===== config.mk =====
export PLATFORM = ihp-sg13g2
export DESIGN_NAME = pll_lock_mgr
export DESIGN_NICKNAME = d
export VERILOG_FILES = /design/src/rtl/pll_mgr_pkg.sv /design/src/rtl/pll_lock_ch.sv /design/src/rtl/pll_lock_mgr.sv
export SDC_FILE = /design/constraint.sdc
export NUM_CORES = 1
export LEC_CHECK = 0
export BUFFER_PORTS_ARGS = -buffer_cell sg13g2_buf_4
export CAP_MARGIN = 20
export CORE_MARGIN = 20
export CORE_UTILIZATION = 25
export DETAILED_ROUTE_END_ITERATION = 10
export PLACE_DENSITY = 0.5
export SLEW_MARGIN = 20
export SYNTH_ARGS = -nofsm -noshare
export SYNTH_HDL_FRONTEND = slang
export SYNTH_HIERARCHICAL = 1
export SYNTH_SLANG_ARGS = --single-unit

===== constraint.sdc =====
create_clock -name clk -period 2.4 [get_ports clk]
set_input_delay 0.48 -clock clk [delete_from_list [all_inputs] [get_ports clk]]
set_output_delay 0.48 -clock clk [all_outputs]
set_load 0.01 [all_outputs]

===== src/rtl/pll_mgr_pkg.sv =====
// Shared types and sizing helpers for the PLL lock supervisor.
package pll_mgr_pkg;

    typedef enum logic [1:0] {
        ST_RESET     = 2'd0,
        ST_WAIT_LOCK = 2'd1,
        ST_LOCKED    = 2'd2,
        ST_FAIL      = 2'd3
    } pll_state_e;

    localparam int RETRY_W = 4;

    function automatic int max(input int a, input int b);
        return (a > b) ? a : b;
    endfunction

endpackage


===== src/rtl/pll_lock_ch.sv =====
// One supervised PLL: lock synchroniser, debounce/timeout counters and the
// reset/retry FSM. All outputs are registered.
module pll_lock_ch
    import pll_mgr_pkg::*;
#(
    parameter int RST_HOLD_CYC     = 250,
    parameter int LOCK_STABLE_CYC  = 1024,
    parameter int LOCK_TIMEOUT_CYC = 25000,
    parameter int MAX_RETRY        = 3
) (
    input  logic       clk,
    input  logic       rst_n,
    input  logic       pll_lock_i,
    input  logic       sw_restart_i,
    output logic       pll_rst_o,
    output logic       pll_ok_o,
    output logic       pll_fail_o,
    output logic       lost_lock_o,
    output pll_state_e state_o
);

    localparam int HOLD_W = max(1, $clog2(RST_HOLD_CYC + 1));
    localparam int CNT_W  = max(1, $clog2(LOCK_TIMEOUT_CYC + 1));

    localparam logic [HOLD_W-1:0]  HOLD_LAST   = HOLD_W'(RST_HOLD_CYC - 1);
    localparam logic [CNT_W-1:0]   STABLE_LAST = CNT_W'(LOCK_STABLE_CYC - 1);
    localparam logic [CNT_W-1:0]   TO_LAST     = CNT_W'(LOCK_TIMEOUT_CYC - 1);
    localparam logic [RETRY_W-1:0] RETRY_MAX   = RETRY_W'(MAX_RETRY);
    localparam logic [HOLD_W-1:0]  HOLD_SAT    = '1;
    localparam logic [CNT_W-1:0]   CNT_SAT     = '1;
    localparam logic [RETRY_W-1:0] RETRY_SAT   = '1;

    logic [1:0]         r_sync;
    logic               w_lock_s;
    pll_state_e         r_state;
    logic [HOLD_W-1:0]  r_hold_cnt;
    logic [CNT_W-1:0]   r_stable_cnt;
    logic [CNT_W-1:0]   r_to_cnt;
    logic [RETRY_W-1:0] r_retry_cnt;
    logic               r_pll_rst;
    logic               r_ok;
    logic               r_fail;
    logic               r_lost;

    always_ff @(posedge clk or negedge rst_n) begin
        if (!rst_n) begin
            r_sync <= 2'b00;
        end else begin
            r_sync <= {r_sync[0], pll_lock_i};
        end
    end

    assign w_lock_s = r_sync[1];

    // sw_restart_i is a one-cycle strobe; it overrides every state transition
    // and silently restarts the channel (no lost_lock pulse, budget refilled).
    always_ff @(posedge clk or negedge rst_n) begin
        if (!rst_n) begin
            r_state      <= ST_RESET;
            r_hold_cnt   <= '0;
            r_stable_cnt <= '0;
            r_to_cnt     <= '0;
            r_retry_cnt  <= '0;
            r_pll_rst    <= 1'b1;
            r_ok         <= 1'b0;
            r_fail       <= 1'b0;
            r_lost       <= 1'b0;
        end else begin
            r_lost <= 1'b0;
            if (sw_restart_i) begin
                r_state      <= ST_RESET;
                r_hold_cnt   <= '0;
                r_stable_cnt <= '0;
                r_to_cnt     <= '0;
                r_retry_cnt  <= '0;
                r_pll_rst    <= 1'b1;
                r_ok         <= 1'b0;
                r_fail       <= 1'b0;
            end else begin
                case (r_state)
                    ST_RESET: begin
                        if (r_hold_cnt == HOLD_LAST) begin
                            r_state      <= ST_WAIT_LOCK;
                            r_hold_cnt   <= '0;
                            r_stable_cnt <= '0;
                            r_to_cnt     <= '0;
                            r_pll_rst    <= 1'b0;
                        end else if (r_hold_cnt != HOLD_SAT) begin
                            r_hold_cnt <= r_hold_cnt + 1'b1;
                        end
                    end
                    ST_WAIT_LOCK: begin
                        if (w_lock_s && (r_stable_cnt == STABLE_LAST)) begin
                            r_state     <= ST_LOCKED;
                            r_retry_cnt <= '0;
                            r_ok        <= 1'b1;
                        end else if (r_to_cnt == TO_LAST) begin
                            r_pll_rst <= 1'b1;
                            if (r_retry_cnt == RETRY_MAX) begin
                                r_state <= ST_FAIL;
                                r_fail  <= 1'b1;
                            end else begin
                                r_state    <= ST_RESET;
                                r_hold_cnt <= '0;
                                if (r_retry_cnt != RETRY_SAT) begin
                                    r_retry_cnt <= r_retry_cnt + 1'b1;
                                end
                            end
                        end else begin
                            if (r_to_cnt != CNT_SAT) begin
                                r_to_cnt <= r_to_cnt + 1'b1;
                            end
                            if (!w_lock_s) begin
                                r_stable_cnt <= '0;
                            end else if (r_stable_cnt != CNT_SAT) begin
                                r_stable_cnt <= r_stable_cnt + 1'b1;
                            end
                        end
                    end
                    ST_LOCKED: begin
                        if (!w_lock_s) begin
                            r_state    <= ST_RESET;
                            r_hold_cnt <= '0;
                            r_pll_rst  <= 1'b1;
                            r_ok       <= 1'b0;
                            r_lost     <= 1'b1;
                        end
                    end
                    ST_FAIL: begin
                        r_pll_rst <= 1'b1;
                        r_fail    <= 1'b1;
                    end
                    default: begin
                        r_state   <= ST_RESET;
                        r_pll_rst <= 1'b1;
                    end
                endcase
            end
        end
    end

    assign pll_rst_o   = r_pll_rst;
    assign pll_ok_o    = r_ok;
    assign pll_fail_o  = r_fail;
    assign lost_lock_o = r_lost;
    assign state_o     = r_state;

endmodule


===== src/rtl/pll_lock_mgr.sv =====
// Lock supervisor for up to four PLLs on a shared reference clock; one
// independent channel per PLL plus a registered all-locked flag.
module pll_lock_mgr
    import pll_mgr_pkg::*;
#(
    parameter int NUM_PLL          = 2,
    parameter int RST_HOLD_CYC     = 250,
    parameter int LOCK_STABLE_CYC  = 1024,
    parameter int LOCK_TIMEOUT_CYC = 25000,
    parameter int MAX_RETRY        = 3
) (
    input  logic                   clk,
    input  logic                   rst_n,
    input  logic [NUM_PLL-1:0]     pll_lock_i,
    input  logic [NUM_PLL-1:0]     sw_restart_i,
    output logic [NUM_PLL-1:0]     pll_rst_o,
    output logic [NUM_PLL-1:0]     pll_ok_o,
    output logic [NUM_PLL-1:0]     pll_fail_o,
    output logic [NUM_PLL-1:0]     lost_lock_o,
    output logic                   all_ok_o,
    output logic [2*NUM_PLL-1:0]   dbg_state_o
);

    pll_state_e w_state [NUM_PLL];
    logic       r_all_ok;

    for (genvar g = 0; g < NUM_PLL; g++) begin : g_ch
        pll_lock_ch #(
            .RST_HOLD_CYC     (RST_HOLD_CYC),
            .LOCK_STABLE_CYC  (LOCK_STABLE_CYC),
            .LOCK_TIMEOUT_CYC (LOCK_TIMEOUT_CYC),
            .MAX_RETRY        (MAX_RETRY)
        ) u_ch (
            .clk          (clk),
            .rst_n        (rst_n),
            .pll_lock_i   (pll_lock_i[g]),
            .sw_restart_i (sw_restart_i[g]),
            .pll_rst_o    (pll_rst_o[g]),
            .pll_ok_o     (pll_ok_o[g]),
            .pll_fail_o   (pll_fail_o[g]),
            .lost_lock_o  (lost_lock_o[g]),
            .state_o      (w_state[g])
        );
        assign dbg_state_o[2*g +: 2] = w_state[g];
    end

    always_ff @(posedge clk or negedge rst_n) begin
        if (!rst_n) begin
            r_all_ok <= 1'b0;
        end else begin
            r_all_ok <= &pll_ok_o;
        end
    end

    assign all_ok_o = r_all_ok;

endmodule


Word level (Yosys, flattened, before mapping) --
Index checks and enable logic that the tools add are counted. W data, S select, Z words.
Storage, ports and cells: input bits 6, logic and storage cells 214, bits in registers 101
Operators by class: reduce and logical (&&, ||, !) cells 35, equal/unequal tests 48, multiplexer cells 102, add/sub/neg operators 8
Operators with widths (number):
- $mux W15 | 20
- $pmux W15 S2 | 4
- $mux W8 | 14
- $add A15 B1 Y15 const B | 4
- $ne A15 B15 Y1 const B | 4
- $mux W4 | 12
- $pmux W8 S3 | 2
- $ne A3 B2 Y1 const B | 12
- $reduce_and A4 Y1 | 8
- $eq A15 B10 Y1 const B | 2
- $eq A15 B15 Y1 const B | 2
- $mux W1 | 30
- $reduce_bool A3 Y1 | 10
- $mux W2 | 12
- $ne A3 B3 Y1 const B | 8
- $reduce_and A5 Y1 | 4
- $add A8 B1 Y8 const B | 2
- $eq A8 B8 Y1 const B | 2
- $ne A4 B2 Y1 const B | 4
- $ne A4 B4 Y1 const B | 4
- $ne A8 B8 Y1 const B | 2
- $pmux W2 S3 | 2
- $reduce_and A6 Y1 | 2
- $add A4 B1 Y4 const B | 2
- other kinds (11) | 25

Depth between registers and ports, before layout --
Gate-level depths: netlist of run 1.
word-level depth 7, depth in mapped cells 8

Modules after synthesis --
Netlist of run 1, hierarchy kept.
By module, submodules not included:
- pll_lock_ch at g_ch[1].u_ch | cells each 376, times used 1, seq. area each 2449.4 µm², area an instance 5457.0 µm²
- pll_lock_ch at g_ch[0].u_ch | cells each 359, times used 1, seq. area each 2449.4 µm², area an instance 5254.1 µm²
- pll_lock_mgr | cells each 2, times used 1, seq. area each 49.0 µm², area an instance 58.1 µm²

Worst setup path before layout of run 1 --
Ideal clock, no wire load.
path type input port to flip-flop, from in sw_restart_i[0], to reg g_ch[0].u_ch.r_hold_cnt[3], data arrival time 1363 ps, stages on the path 5, slack 919 ps, required time 2282 ps, path through buf_1 -> nor3_1 -> nand2_1 -> nor4_1 -> mux2_1
Between the ends: longest elaborated chain between the ends 2, elaborated cells on any way between the ends 8, classes of those cells eq/ne (5); mux (1); reduce/logical (2)
Ends and longest elaborated chain:
- start: declaration | RTL line pll_lock_mgr.sv:15 | input logic [NUM_PLL-1:0] sw_restart_i,
- $ne A4 B2 Y1 (no source line), or another cell as far along
- $reduce_and A6 Y1 (no source line)
- end signal: assignment | RTL line pll_lock_ch.sv:89 | r_hold_cnt <= r_hold_cnt + 1'b1;
- end: declaration | RTL line pll_lock_ch.sv:36 | logic [HOLD_W-1:0] r_hold_cnt;
Several ways; a longest one is shown, not always the timed one. A chain may end at the register's enable or synchronous reset.

Worst setup path after layout of run 1 --
from reg g_ch[0].u_ch.r_stable_cnt[3], to reg g_ch[0].u_ch.r_to_cnt[11]
Between the ends: longest elaborated chain between the ends 4
Ends and longest elaborated chain:
- start: declaration | RTL line pll_lock_ch.sv:37 | logic [CNT_W-1:0] r_stable_cnt;
- start signal: assignment | RTL line pll_lock_ch.sv:116 | r_stable_cnt <= r_stable_cnt + 1'b1;
- $eq A15 B10 Y1 | RTL line pll_lock_ch.sv:93 | if (w_lock_s && (r_stable_cnt == STABLE_LAST)) begin
- $logic_and A1 B1 Y1 | RTL line pll_lock_ch.sv:93
- $ne A3 B3 Y1 (no source line)
- $reduce_and A5 Y1 (no source line)
- end signal: assignment | RTL line pll_lock_ch.sv:111 | r_to_cnt <= r_to_cnt + 1'b1;
- end: declaration | RTL line pll_lock_ch.sv:38 | logic [CNT_W-1:0] r_to_cnt;
Every way passes these cells.

==> results of run 1 <==
==> worst paths after layout <==
path | cells after the start | to | slack, ps | startpoint
max in group asynchronous | 4 | g_ch[1].u_ch/r_stable_cnt[0]$_DFFE_PN0P_ | 1370 | rst_n
hold / removal | 0 | g_ch[1].u_ch/r_sync[1]$_DFF_PN0_ | 190 | g_ch[1].u_ch/r_sync[0]$_DFF_PN0_
hold reg to reg | 0 | g_ch[1].u_ch/r_sync[1]$_DFF_PN0_ | 190 | g_ch[1].u_ch/r_sync[0]$_DFF_PN0_
setup / recovery | 7 | g_ch[0].u_ch/r_to_cnt[11]$_DFFE_PN0P_ | 530 | g_ch[0].u_ch/r_stable_cnt[3]$_DFFE_PN0P_
setup reg to reg | 7 | g_ch[0].u_ch/r_to_cnt[11]$_DFFE_PN0P_ | 530 | g_ch[0].u_ch/r_stable_cnt[3]$_DFFE_PN0P_
min in group asynchronous | 2 | g_ch[1].u_ch/r_retry_cnt[3]$_DFFE_PN0P_ | 570 | rst_n
==> kinds of logic (layout without fill, tap and decap cells) <==
kind of cell	count (synthesis)	in the layout	share of synthesized area, %
AO/OA/AOI/OAI	203	203	18.5
flip-flops	101	101	45.9
buffers and inverters	89	156	5.19
multiplexers	5	5	0.842
AND/OR/NAND/NOR	337	337	29.3
XOR/XNOR	2	2	0.270
==> area by class of cell <==
type / instances / area (um2) / share of cell area, %
Clock buffer: 17 / 749 / 6.26
Clock inverter: 11 / 59.9 / 0.500
Inverter: 61 / 332 / 2.77
Multi-Input combinational cell: 547 / 5260 / 44.0
Sequential cell: 101 / 4950 / 41.3
Timing Repair Buffer: 67 / 621 / 5.18
==> power by group through the flow <==
stage / combinational [mW] / sequential [mW] / clock [mW]
floorplan: 0.193 / 2.39 / 0
global placement: 0.308 / 2.40 / 0
detailed placement: 0.309 / 2.40 / 0
CTS: 0.312 / 2.37 / 1.58
global route: 0.346 / 2.38 / 1.64
finish: 0.307 / 2.37 / 1.54
==> stage by stage <==
| step | setup WS, ps | power, mW | instance area, um2 | cells | hold WS, ps |
|---|---|---|---|---|---|
| after CTS | 494 | 4.27 | 12000 | 804 | 193 |
| after floorplan | 919 | 2.58 | 10800 | 737 | 184 |
| final | 526 | 4.22 | 12000 | 804 | 192 |
| after global routing | 327 | 4.37 | 12000 | 804 | 195 |
| after global placement | 589 | 2.71 | 11200 | 776 | 185 |
| after detailed placement | 523 | 2.71 | 11200 | 776 | 184 |
==> cells in the final DEF (no fill, tap or decap), types with 8 or more instances in the layout <==
cell	netlist	layout
a21o_1	13	13
a21oi_1	62	62
a22oi_1	30	30
and2_1	24	24
and3_1	10	10
buf_1	21	47
buf_16	0	16
buf_4	2	18
dfrbpq_1	101	101
inv_1	61	72
nand2_1	56	56
nand2b_1	23	23
nand3_1	47	47
nand4_1	32	32
nor2_1	49	49
nor2b_1	13	13
nor3_1	26	26
nor4_1	15	15
o21ai_1	89	89
or2_1	8	8
==> Yosys cell counts (6+ instances only) <==
cell	number	area share (%)
nand2b_1	23	1.9
nand4_1	32	3.2
nand3_1	47	4.0
o21ai_1	89	7.5
buf_1	21	1.4
nor3_1	26	2.2
inv_1	61	3.1
a22oi_1	30	3.0
nand2_1	56	3.8
nand3b_1	7	0.83
a221oi_1	7	0.94
a21o_1	13	1.5
nor2b_1	13	1.1
and2_1	24	2.0
or3_1	6	0.71
and3_1	10	1.2
nor4_1	15	1.5
and4_1	6	0.81
nor2_1	49	3.3
or2_1	8	0.67
a21oi_1	62	5.2
dfrbpq_1	101	46
or4_1	7	0.94
==> registers in the layout (all words and copies together) (netlist names) <==
name / flops
g_ch.u_ch/r_stable_cnt: 30
g_ch.u_ch/r_to_cnt: 30
g_ch.u_ch/r_hold_cnt: 16
g_ch.u_ch/r_retry_cnt: 8
g_ch.u_ch/r_sync: 4
g_ch.u_ch/state_o: 4
g_ch.u_ch/lost_lock_o: 2
g_ch.u_ch/pll_fail_o: 2
g_ch.u_ch/pll_ok_o: 2
g_ch.u_ch/pll_rst_o: 2
all_ok_o: 1
==> metal layers <==
layer   up-vias  routed length (um)  GRT usage, %  part of all wire (%)
Metal1     2837                   -             -                     -
Metal2     2483               11200          11.2                    55
Metal5        -                   0             0                     0
Metal3       58                9060          7.32                    44
Metal4        0                 253             0                   1.2
==> flow_metrics.py, run 1 <==
metrics = {
    "grt": {
        "antenna_found_initial": 0,
        "grt_pass1_wl_um": 33900,
        "grt_pass1_vias": 5467,
        "grt_use_total_pct": 4.52,
        "grt_overflow": 0,
        "grt_max_degree": 17,
    },
    "cells_and_area": {
        "drive_above_1_share_pct": 5.85,
        "fin_nets": 801,
        "synthToLayoutAreaGrowth_pct": 11.2,
        "n_antenna_cell": 0,
        "fill_cells": 2892,
        "fin_util_pct": 28.3,
    },
    "floorplan": {
        "die_h_um": 248,
        "core-area_um2": 42300,
        "fp.dieW_um": 248,
        "rows": 54,
        "start_util_pct": 25.4,
        "die-area_um2": 61300,
        "tapCellCount": 0,
        "pin_count": 19,
    },
    "detailed_routing": {
        "wl_per_cell_um": 25.5,
        "drt_wl_total_um": 20500,
        "vias": 5378,
        "drt_first_iter_violations": 221,
        "avgViaCountPerCell": 6.69,
        "drt_pre_antenna_iters": 4,
        "drc_errors": 0,
        "ant_nets": 0,
    },
    "critical_path": {
        "worstSetupStartpointType": "flip-flop",
        "critical_path.max_fanout": 6,
        "critPathTopFamily": "compound AO/OA/AOI/OAI gates",
        "arrival_ps": 2030,
        "path_cells": "nand3_1 > nor4_2 > a22oi_1 > o21ai_1 > a21oi_1 > buf_1 > o21ai_1",
        "worst-path-buf-inv": 1,
        "critPathRequiredTime_ps": 2560,
        "slowest_delay_ps": 310,
        "criticalPathCategory": "reg -> reg",
        "slowest_stage": "o21ai_1",
        "path_common_cell": "o21ai_1",
        "worstSetupEndpointType": "flip-flop",
    },
    "placed_design": {
        "gp_congestion": 0.456,
        "portBuffers": 18,
        "post-dp-hpwl_um": 15100,
    },
    "sta": {
        "hold_violations": 0,
        "fmax_mhz": 534,
        "fin_setup_tns_ps": 0,
        "finalCritPeriodShare_pct": 78.1,
        "skew_ps": 5.50,
        "post-route-min-period_ps": 1870,
        "drv_fanout": 1,
        "relSlewSlack_pct": 77.6,
        "worstMarginPinSlew_ps": 561,
        "rsz0062_at_grt": "false",
        "setup_violations": 0,
        "finalMaxSlewViolations": 0,
    },
    "status": {
        "status": "finished with violations",
        "violations": "max-fanout violations",
    },
    "clock_network": {
        "numCtsBuffers": 17,
        "clockRootBuffer": "buf_8",
        "clock_latency_ps": 300,
        "clk_pin_slew_ps": 30,
        "cts_sinks": 101,
        "clock_path_buffers": 2,
        "cts_setup_buffers": 0,
        "cts_tree": "built",
        "ctsHtreeMaxLevel": 4,
        "ctsResizeCount": 0,
        "cts.hold.buffers_added": 0,
    },
    "job": {
        "drv_cap": 0,
    },
    "power_and_ir_drop": {
        "p_switching_uw": 773,
        "powerDensity_nw_per_um2": 353,
        "p_clk_share_pct": 36.5,
        "p_comb_share_pct": 7.3,
        "total_leakage_power_nw": 1940,
        "p_int_mw": 3.45,
        "p_sw_share_pct": 18.3,
        "ir_drop_uv": 5480,
        "p_seq_share_pct": 56.2,
    },
    "yosys": {
        "synth.distinct_cells": 34,
        "syn-cell-area_um2": 10800,
        "ys_ff_latch": 101,
        "yosysWarnings": 5,
        "syn_avg_cell_area_um2": 14.6,
        "syn-num-nets": 743,
        "ys.flop_type": "dfrbpq_1",
        "syn_inst": 737,
        "ys_seq_area_share_pct": 45.9,
    },
    "hold_path": {
        "worstHoldPathType": "reg -> reg",
    },
}
(Power assumes the default switching activity.)
==> run 2, diff against run 1 <==
- PLACE_DENSITY: 0.5 -> 0.51
- clock period: 2.4 -> 1.6 ns (I/O delays scaled with it)
==> run 2 against run 1 <==
- the flow still finishes with violations (max-fanout violations)
- routed wire length rose by 0.64%
- clock-buffer cell count did not move
- largest power group unchanged
- critical path type unchanged
- hold slack got worse by 80 ps
- clock skew rose by 9.6 ps
==> flow_metrics.py, run 2 (synthesis results as in run 1) <==
metrics = {
    "critical_path": {
        "r2r_setup_slack_ps": 120,
        "critical_path.max_fanout": 5,
        "worstSetupStartpointType": "flip-flop",
        "rr_worst_depth": 8,
        "criticalPathCategory": "reg -> reg",
        "reg2reg_from": "g_ch[0].u_ch/r_stable_cnt[9]$_DFFE_PN0P_",
        "r2r_end": "g_ch[0].u_ch/r_stable_cnt[2]$_DFFE_PN0P_",
        "worstSetupEndpointType": "flip-flop",
        "critPathRequiredTime_ps": 1780,
        "crit_start": "g_ch[0].u_ch/r_stable_cnt[9]$_DFFE_PN0P_",
        "arrival_ps": 1660,
    },
    "sta": {
        "worstMarginPinSlew_ps": 344,
        "fin_setup_tns_ps": 0,
        "finalCritPeriodShare_pct": 92.7,
        "skew_ps": 15.1,
        "post-route-min-period_ps": 1480,
        "relSlewSlack_pct": 86.3,
        "finalMaxSlewViolations": 0,
        "hold_violations": 0,
        "drv_fanout": 1,
        "setup_slack_ps": 118,
        "rsz0062_at_grt": "false",
        "setup_violations": 0,
        "fmax_mhz": 675,
    },
    "grt": {
        "grt_pass1_vias": 5717,
        "grt_pass1_wl_um": 34300,
        "grt_overflow": 0,
        "antenna_found_initial": 0,
        "grt_max_degree": 17,
        "grt_use_total_pct": 4.58,
    },
    "floorplan": {
        "die_h_um": 248,
        "pin_count": 19,
        "start_util_pct": 25.4,
        "tapCellCount": 0,
        "fp.dieW_um": 248,
        "rows": 54,
        "core-area_um2": 42300,
        "die-area_um2": 61300,
    },
    "cells_and_area": {
        "regArea_um2": 4950,
        "multi_input_area_um2": 5290,
        "final_cell_mix": "dfrbpq_1, buf_1, o21ai_1",
        "final_common_cell": "dfrbpq_1",
        "synthToLayoutAreaGrowth_pct": 16.7,
        "fill_cells": 2871,
        "n_antenna_cell": 0,
        "drive_above_1_share_pct": 7.45,
        "fin_nets": 869,
        "reg_top3": "g_ch.u_ch/r_stable_cnt: 30 flops, g_ch.u_ch/r_to_cnt: 30 flops, g_ch.u_ch/r_hold_cnt: 16 flops",
    },
    "placed_design": {
        "pre_cts_ws_ps": 68.3,
        "post-dp-hpwl_um": 15600,
        "portBuffers": 18,
        "gp_congestion": 0.458,
    },
    "job": {
        "drv_cap": 0,
    },
    "power_and_ir_drop": {
        "p_clk_share_pct": 36.1,
        "ir_drop_uv": 11500,
        "total_leakage_power_nw": 1910,
        "p_switching_mw": 1.17,
        "p_seq_share_pct": 55.7,
        "p_sw_share_pct": 18.3,
        "total_power_mw": 6.39,
        "powerDensity_nw_per_um2": 509,
        "p_comb_share_pct": 8.2,
        "p_int_mw": 5.22,
    },
    "clock_network": {
        "clockRootBuffer": "buf_8",
        "clock_latency_ps": 310,
        "cts_tree": "built",
        "cts_sinks": 101,
        "clock_path_buffers": 2,
        "clk_pin_slew_ps": 30,
        "ctsHtreeMaxLevel": 4,
        "numCtsBuffers": 17,
    },
    "hold_path": {
        "whs_path_depth": 1,
        "min_from": "pll_lock_i[0]",
        "min_to": "g_ch[0].u_ch/r_sync[0]$_DFF_PN0_",
        "worstHoldPathType": "in -> reg",
    },
    "status": {
        "violations": "max-fanout violations",
        "status": "finished with violations",
    },
    "detailed_routing": {
        "drc_errors": 0,
        "vias": 5661,
        "drt_first_iter_violations": 313,
        "avgViaCountPerCell": 6.49,
        "ant_nets": 0,
        "drt_wl_total_um": 20700,
        "drt_pre_antenna_iters": 4,
        "wl_per_cell_um": 23.7,
    },
}
==> run 2: changes by cell type in the layout (fill, tap and decap cells not counted) <==
cell | previous run | this run
buf_1 | 47 | 100
buf_2 | 2 | 13
buf_4 | 18 | 19
buf_8 | 1 | 4
nor2_1 | 49 | 48
nor2_2 | 3 | 4
nor4_1 | 15 | 13
nor4_2 | 2 | 4
==> run 2: repair_timing <==
action | CTS | global route
hold buffers | 0 | 0
resized for setup | 0 | 4
endpoints found under the hold margin | 0 | 0
endpoints found under the setup margin | 0 | 42
setup buffers | 0 | 10
==> run 2: how the worst max path moves through the flow <==
stage                                               endpoint  slack [ps]  depth (start not counted)
floorplan           g_ch[0].u_ch/r_stable_cnt[7]$_DFFE_PN0P_         240                          8
global placement        g_ch[1].u_ch/r_to_cnt[2]$_DFFE_PN0P_          50                          7
detailed placement      g_ch[1].u_ch/r_to_cnt[2]$_DFFE_PN0P_          70                          7
CTS                     g_ch[1].u_ch/r_to_cnt[2]$_DFFE_PN0P_          50                          7
global route            g_ch[0].u_ch/r_to_cnt[9]$_DFFE_PN0P_           3                          9
finish              g_ch[0].u_ch/r_stable_cnt[2]$_DFFE_PN0P_         120                          8
==> run 2: final cells by class <==
type | instances | area share [%]
clock buffer | 17 | 5.96
multi-input combinational | 547 | 42.1
sequential | 101 | 39.4
timing repair buffer | 135 | 9.47
inverter | 61 | 2.64
clock inverter | 11 | 0.476
==> run 2: critical path: stages (launching register included) <==
cell	delay, ps
dfrbpq_1	210
nand4_1	190
buf_1	110
nor4_1	220
a221oi_1	130
o21ai_1	120
or2_1	130
buf_1	140
o21ai_1	100
==> run 2: metal layers <==
metal	track usage [%]	vias up	wire length, um
Metal2	11.5	2576	11300
Metal3	7.25	100	8970
Metal4	0	2	386
Metal5	0	-	1
Metal1	-	2983	-
==> run 2: power by group through the flow <==
stage / clock network [mW] / registers [mW] / logic [mW]
finish: 2.31 / 3.56 / 0.525
floorplan: 0 / 3.59 / 0.289
global route: 2.46 / 3.57 / 0.585
detailed placement: 0 / 3.59 / 0.516
CTS: 2.37 / 3.56 / 0.518
global placement: 0 / 3.59 / 0.516
==> run 2: stage by stage <==
stage	hold WS [ps]	instance area (um2)	util, %	std cells
global placement	186	11700	27.5	834
floorplan	184	10800	-	737
global route	56.4	12600	29.7	872
detailed placement	186	11700	27.5	834
finish	112	12600	29.7	872
CTS	86.0	12500	29.4	862
==> run 3, diff against run 2 <==
- PLACE_DENSITY: 0.51 -> 0.5
- clock period: 1.6 -> 1.57 ns (I/O delays scaled with it)
==> run 3 against run 2 <==
- the run still ends with max-fanout violations unresolved
- sequential share of layout area is essentially flat
- combinational power grew 4%
- utilization is 0.069 points higher
- non-clock buffer count fell by 3
- largest power group unchanged
- highest routed layer is now Metal4
==> flow_metrics.py, run 3 (synthesis results as in run 1) <==
metrics = {
    "critical_path": {
        "worstSetupStartpointType": "flip-flop",
        "crit_start": "g_ch[0].u_ch/r_stable_cnt[11]$_DFFE_PN0P_",
        "worst-path-buf-inv": 3,
        "criticalPathCategory": "reg -> reg",
        "reg2reg_from": "g_ch[0].u_ch/r_stable_cnt[11]$_DFFE_PN0P_",
        "slowest_stage": "nor4_2",
        "arrival_ps": 1640,
        "critPathRequiredTime_ps": 1740,
        "slowest_delay_ps": 220,
        "critical_path.max_fanout": 7,
        "worstSetupEndpointType": "flip-flop",
        "critPathTopFamily": "simple AND/OR/NAND/NOR gates",
        "path_cells": "or4_1 > nor4_2 > a22oi_1 > o21ai_1 > buf_1 > buf_8 > buf_8 > o21ai_1 > o21ai_1",
        "path_common_cell": "o21ai_1",
    },
    "floorplan": {
        "fp.dieW_um": 248,
        "start_util_pct": 25.4,
        "pin_count": 19,
        "core-area_um2": 42300,
        "rows": 54,
        "tapCellCount": 0,
        "die-area_um2": 61300,
        "die_h_um": 248,
    },
    "cells_and_area": {
        "drive_above_1_share_pct": 8.86,
        "n_antenna_cell": 0,
        "final_common_cell": "dfrbpq_1",
        "final_cell_mix": "dfrbpq_1, buf_1, o21ai_1",
        "stdcell_area_um2": 12600,
        "synthToLayoutAreaGrowth_pct": 17.0,
        "multi_input_area_um2": 5310,
        "fin_nets": 866,
        "instances_no_fill": 869,
        "fill_cells": 2849,
        "reg_top3": "g_ch.u_ch/r_stable_cnt: 30 flops, g_ch.u_ch/r_to_cnt: 30 flops, g_ch.u_ch/r_hold_cnt: 16 flops",
        "fin_util_pct": 29.8,
        "regArea_um2": 4960,
    },
    "grt": {
        "grt_pass1_vias": 5623,
        "grt_max_degree": 17,
        "grt_overflow": 0,
        "grt_use_total_pct": 4.63,
        "antenna_found_initial": 0,
        "grt_pass1_wl_um": 34400,
    },
    "sta": {
        "relSlewSlack_pct": 87.7,
        "drv_fanout": 1,
        "finalHoldWorstSlack_ps": 107,
        "worstMarginPinSlew_ps": 309,
        "fin_setup_tns_ps": 0,
        "setup_violations": 0,
        "rsz0062_at_grt": "true",
        "finalCritPeriodShare_pct": 93.0,
        "post-route-min-period_ps": 1460,
        "finalMaxSlewViolations": 0,
        "fmax_mhz": 685,
        "hold_violations": 0,
        "setup_slack_ps": 109,
        "skew_ps": 13.9,
    },
    "power_and_ir_drop": {
        "p_seq_share_pct": 55.6,
        "p_sw_share_pct": 18.3,
        "p_int_mw": 5.33,
        "ir_drop_uv": 6640,
        "p_clk_share_pct": 36.0,
        "p_switching_mw": 1.20,
        "total_power_mw": 6.53,
        "powerDensity_nw_per_um2": 519,
        "p_comb_share_pct": 8.3,
        "total_leakage_power_nw": 1910,
    },
    "placed_design": {
        "portBuffers": 18,
        "dp_cells": 830,
        "pre_cts_ws_ps": 44.8,
        "post-dp-hpwl_um": 15900,
        "place_area_um2": 11600,
        "gp_congestion": 0.456,
    },
    "clock_network": {
        "ctsHtreeMaxLevel": 4,
        "clk_pin_slew_ps": 30,
        "clockRootBuffer": "buf_8",
        "cts.hold.buffers_added": 0,
        "cts_sinks": 101,
        "clock_path_buffers": 2,
        "clock_latency_ps": 310,
        "cts_tree": "built",
        "numCtsBuffers": 17,
    },
    "status": {
        "violations": "max-fanout violations",
        "status": "finished with violations",
    },
    "detailed_routing": {
        "wl_per_cell_um": 24.2,
        "drt_first_iter_violations": 306,
        "avgViaCountPerCell": 6.55,
        "drt_pre_antenna_iters": 5,
        "drc_errors": 0,
        "drt_wl_total_um": 21000,
        "ant_nets": 0,
        "vias": 5693,
    },
    "hold_path": {
        "min_from": "pll_lock_i[1]",
        "worstHoldPathType": "in -> reg",
    },
    "job": {
        "drv_cap": 0,
    },
}
[run 3: cell count changes in the layout (fill, tap and decap cells not counted), sizes merged]
cell,previous run,this run
buf,152,149
[run 3: layout make-up]
| type | count | share of cell area (%) |
|---|---|---|
| Clock buffer | 17 | 5.95 |
| Clock inverter | 11 | 0.475 |
| Inverter | 61 | 2.64 |
| Multi-Input combinational cell | 547 | 42.1 |
| Sequential cell | 101 | 39.3 |
| Timing Repair Buffer | 132 | 9.48 |
[run 3: worst register-to-register path, stage delays in order (launching register included)]
cell	delay, ps
dfrbpq_2	190
or4_1	210
nor4_2	230
a22oi_1	130
o21ai_1	170
buf_1	120
buf_8	90
buf_8	80
o21ai_1	70
o21ai_1	40
[run 3: per-layer routing]
layer / track usage [%] / vias to the layer above / routed length [um]
Metal1: - / 2973 / -
Metal2: 11.5 / 2622 / 11300
Metal3: 7.40 / 98 / 9290
Metal4: 0.0356 / 0 / 427
Metal5: 0 / - / 0
[run 3: path summary, 6_finish.rpt]
kind	depth (start not counted)	to	slack [ps]
worst max-delay path	9	g_ch[0].u_ch/r_stable_cnt[4]$_DFFE_PN0P_	110
worst min-delay path	1	g_ch[1].u_ch/r_sync[0]$_DFF_PN0_	110
worst max register to register	9	g_ch[0].u_ch/r_stable_cnt[4]$_DFFE_PN0P_	110
worst min register to register	0	g_ch[0].u_ch/r_sync[1]$_DFF_PN0_	190
max in group asynchronous	3	g_ch[0].u_ch/r_stable_cnt[10]$_DFFE_PN0P_	890
min in group asynchronous	2	g_ch[0].u_ch/r_hold_cnt[0]$_DFFE_PN0P_	380
[run 3: power by group through the flow]
stage | logic (mW) | clock network [mW] | registers, mW
6_report | 0.544 | 2.35 | 3.63
5_1_grt | 0.610 | 2.50 | 3.64
4_1_cts | 0.528 | 2.41 | 3.63
3_5_place_dp | 0.526 | 0 | 3.66
3_3_place_gp | 0.525 | 0 | 3.67
2_1_floorplan | 0.295 | 0 | 3.65
[run 3: timing repair]
action,4_1_cts,5_1_grt
endpoints found under the setup margin,0,51
setup buffers,0,11
gates resized for setup,0,18
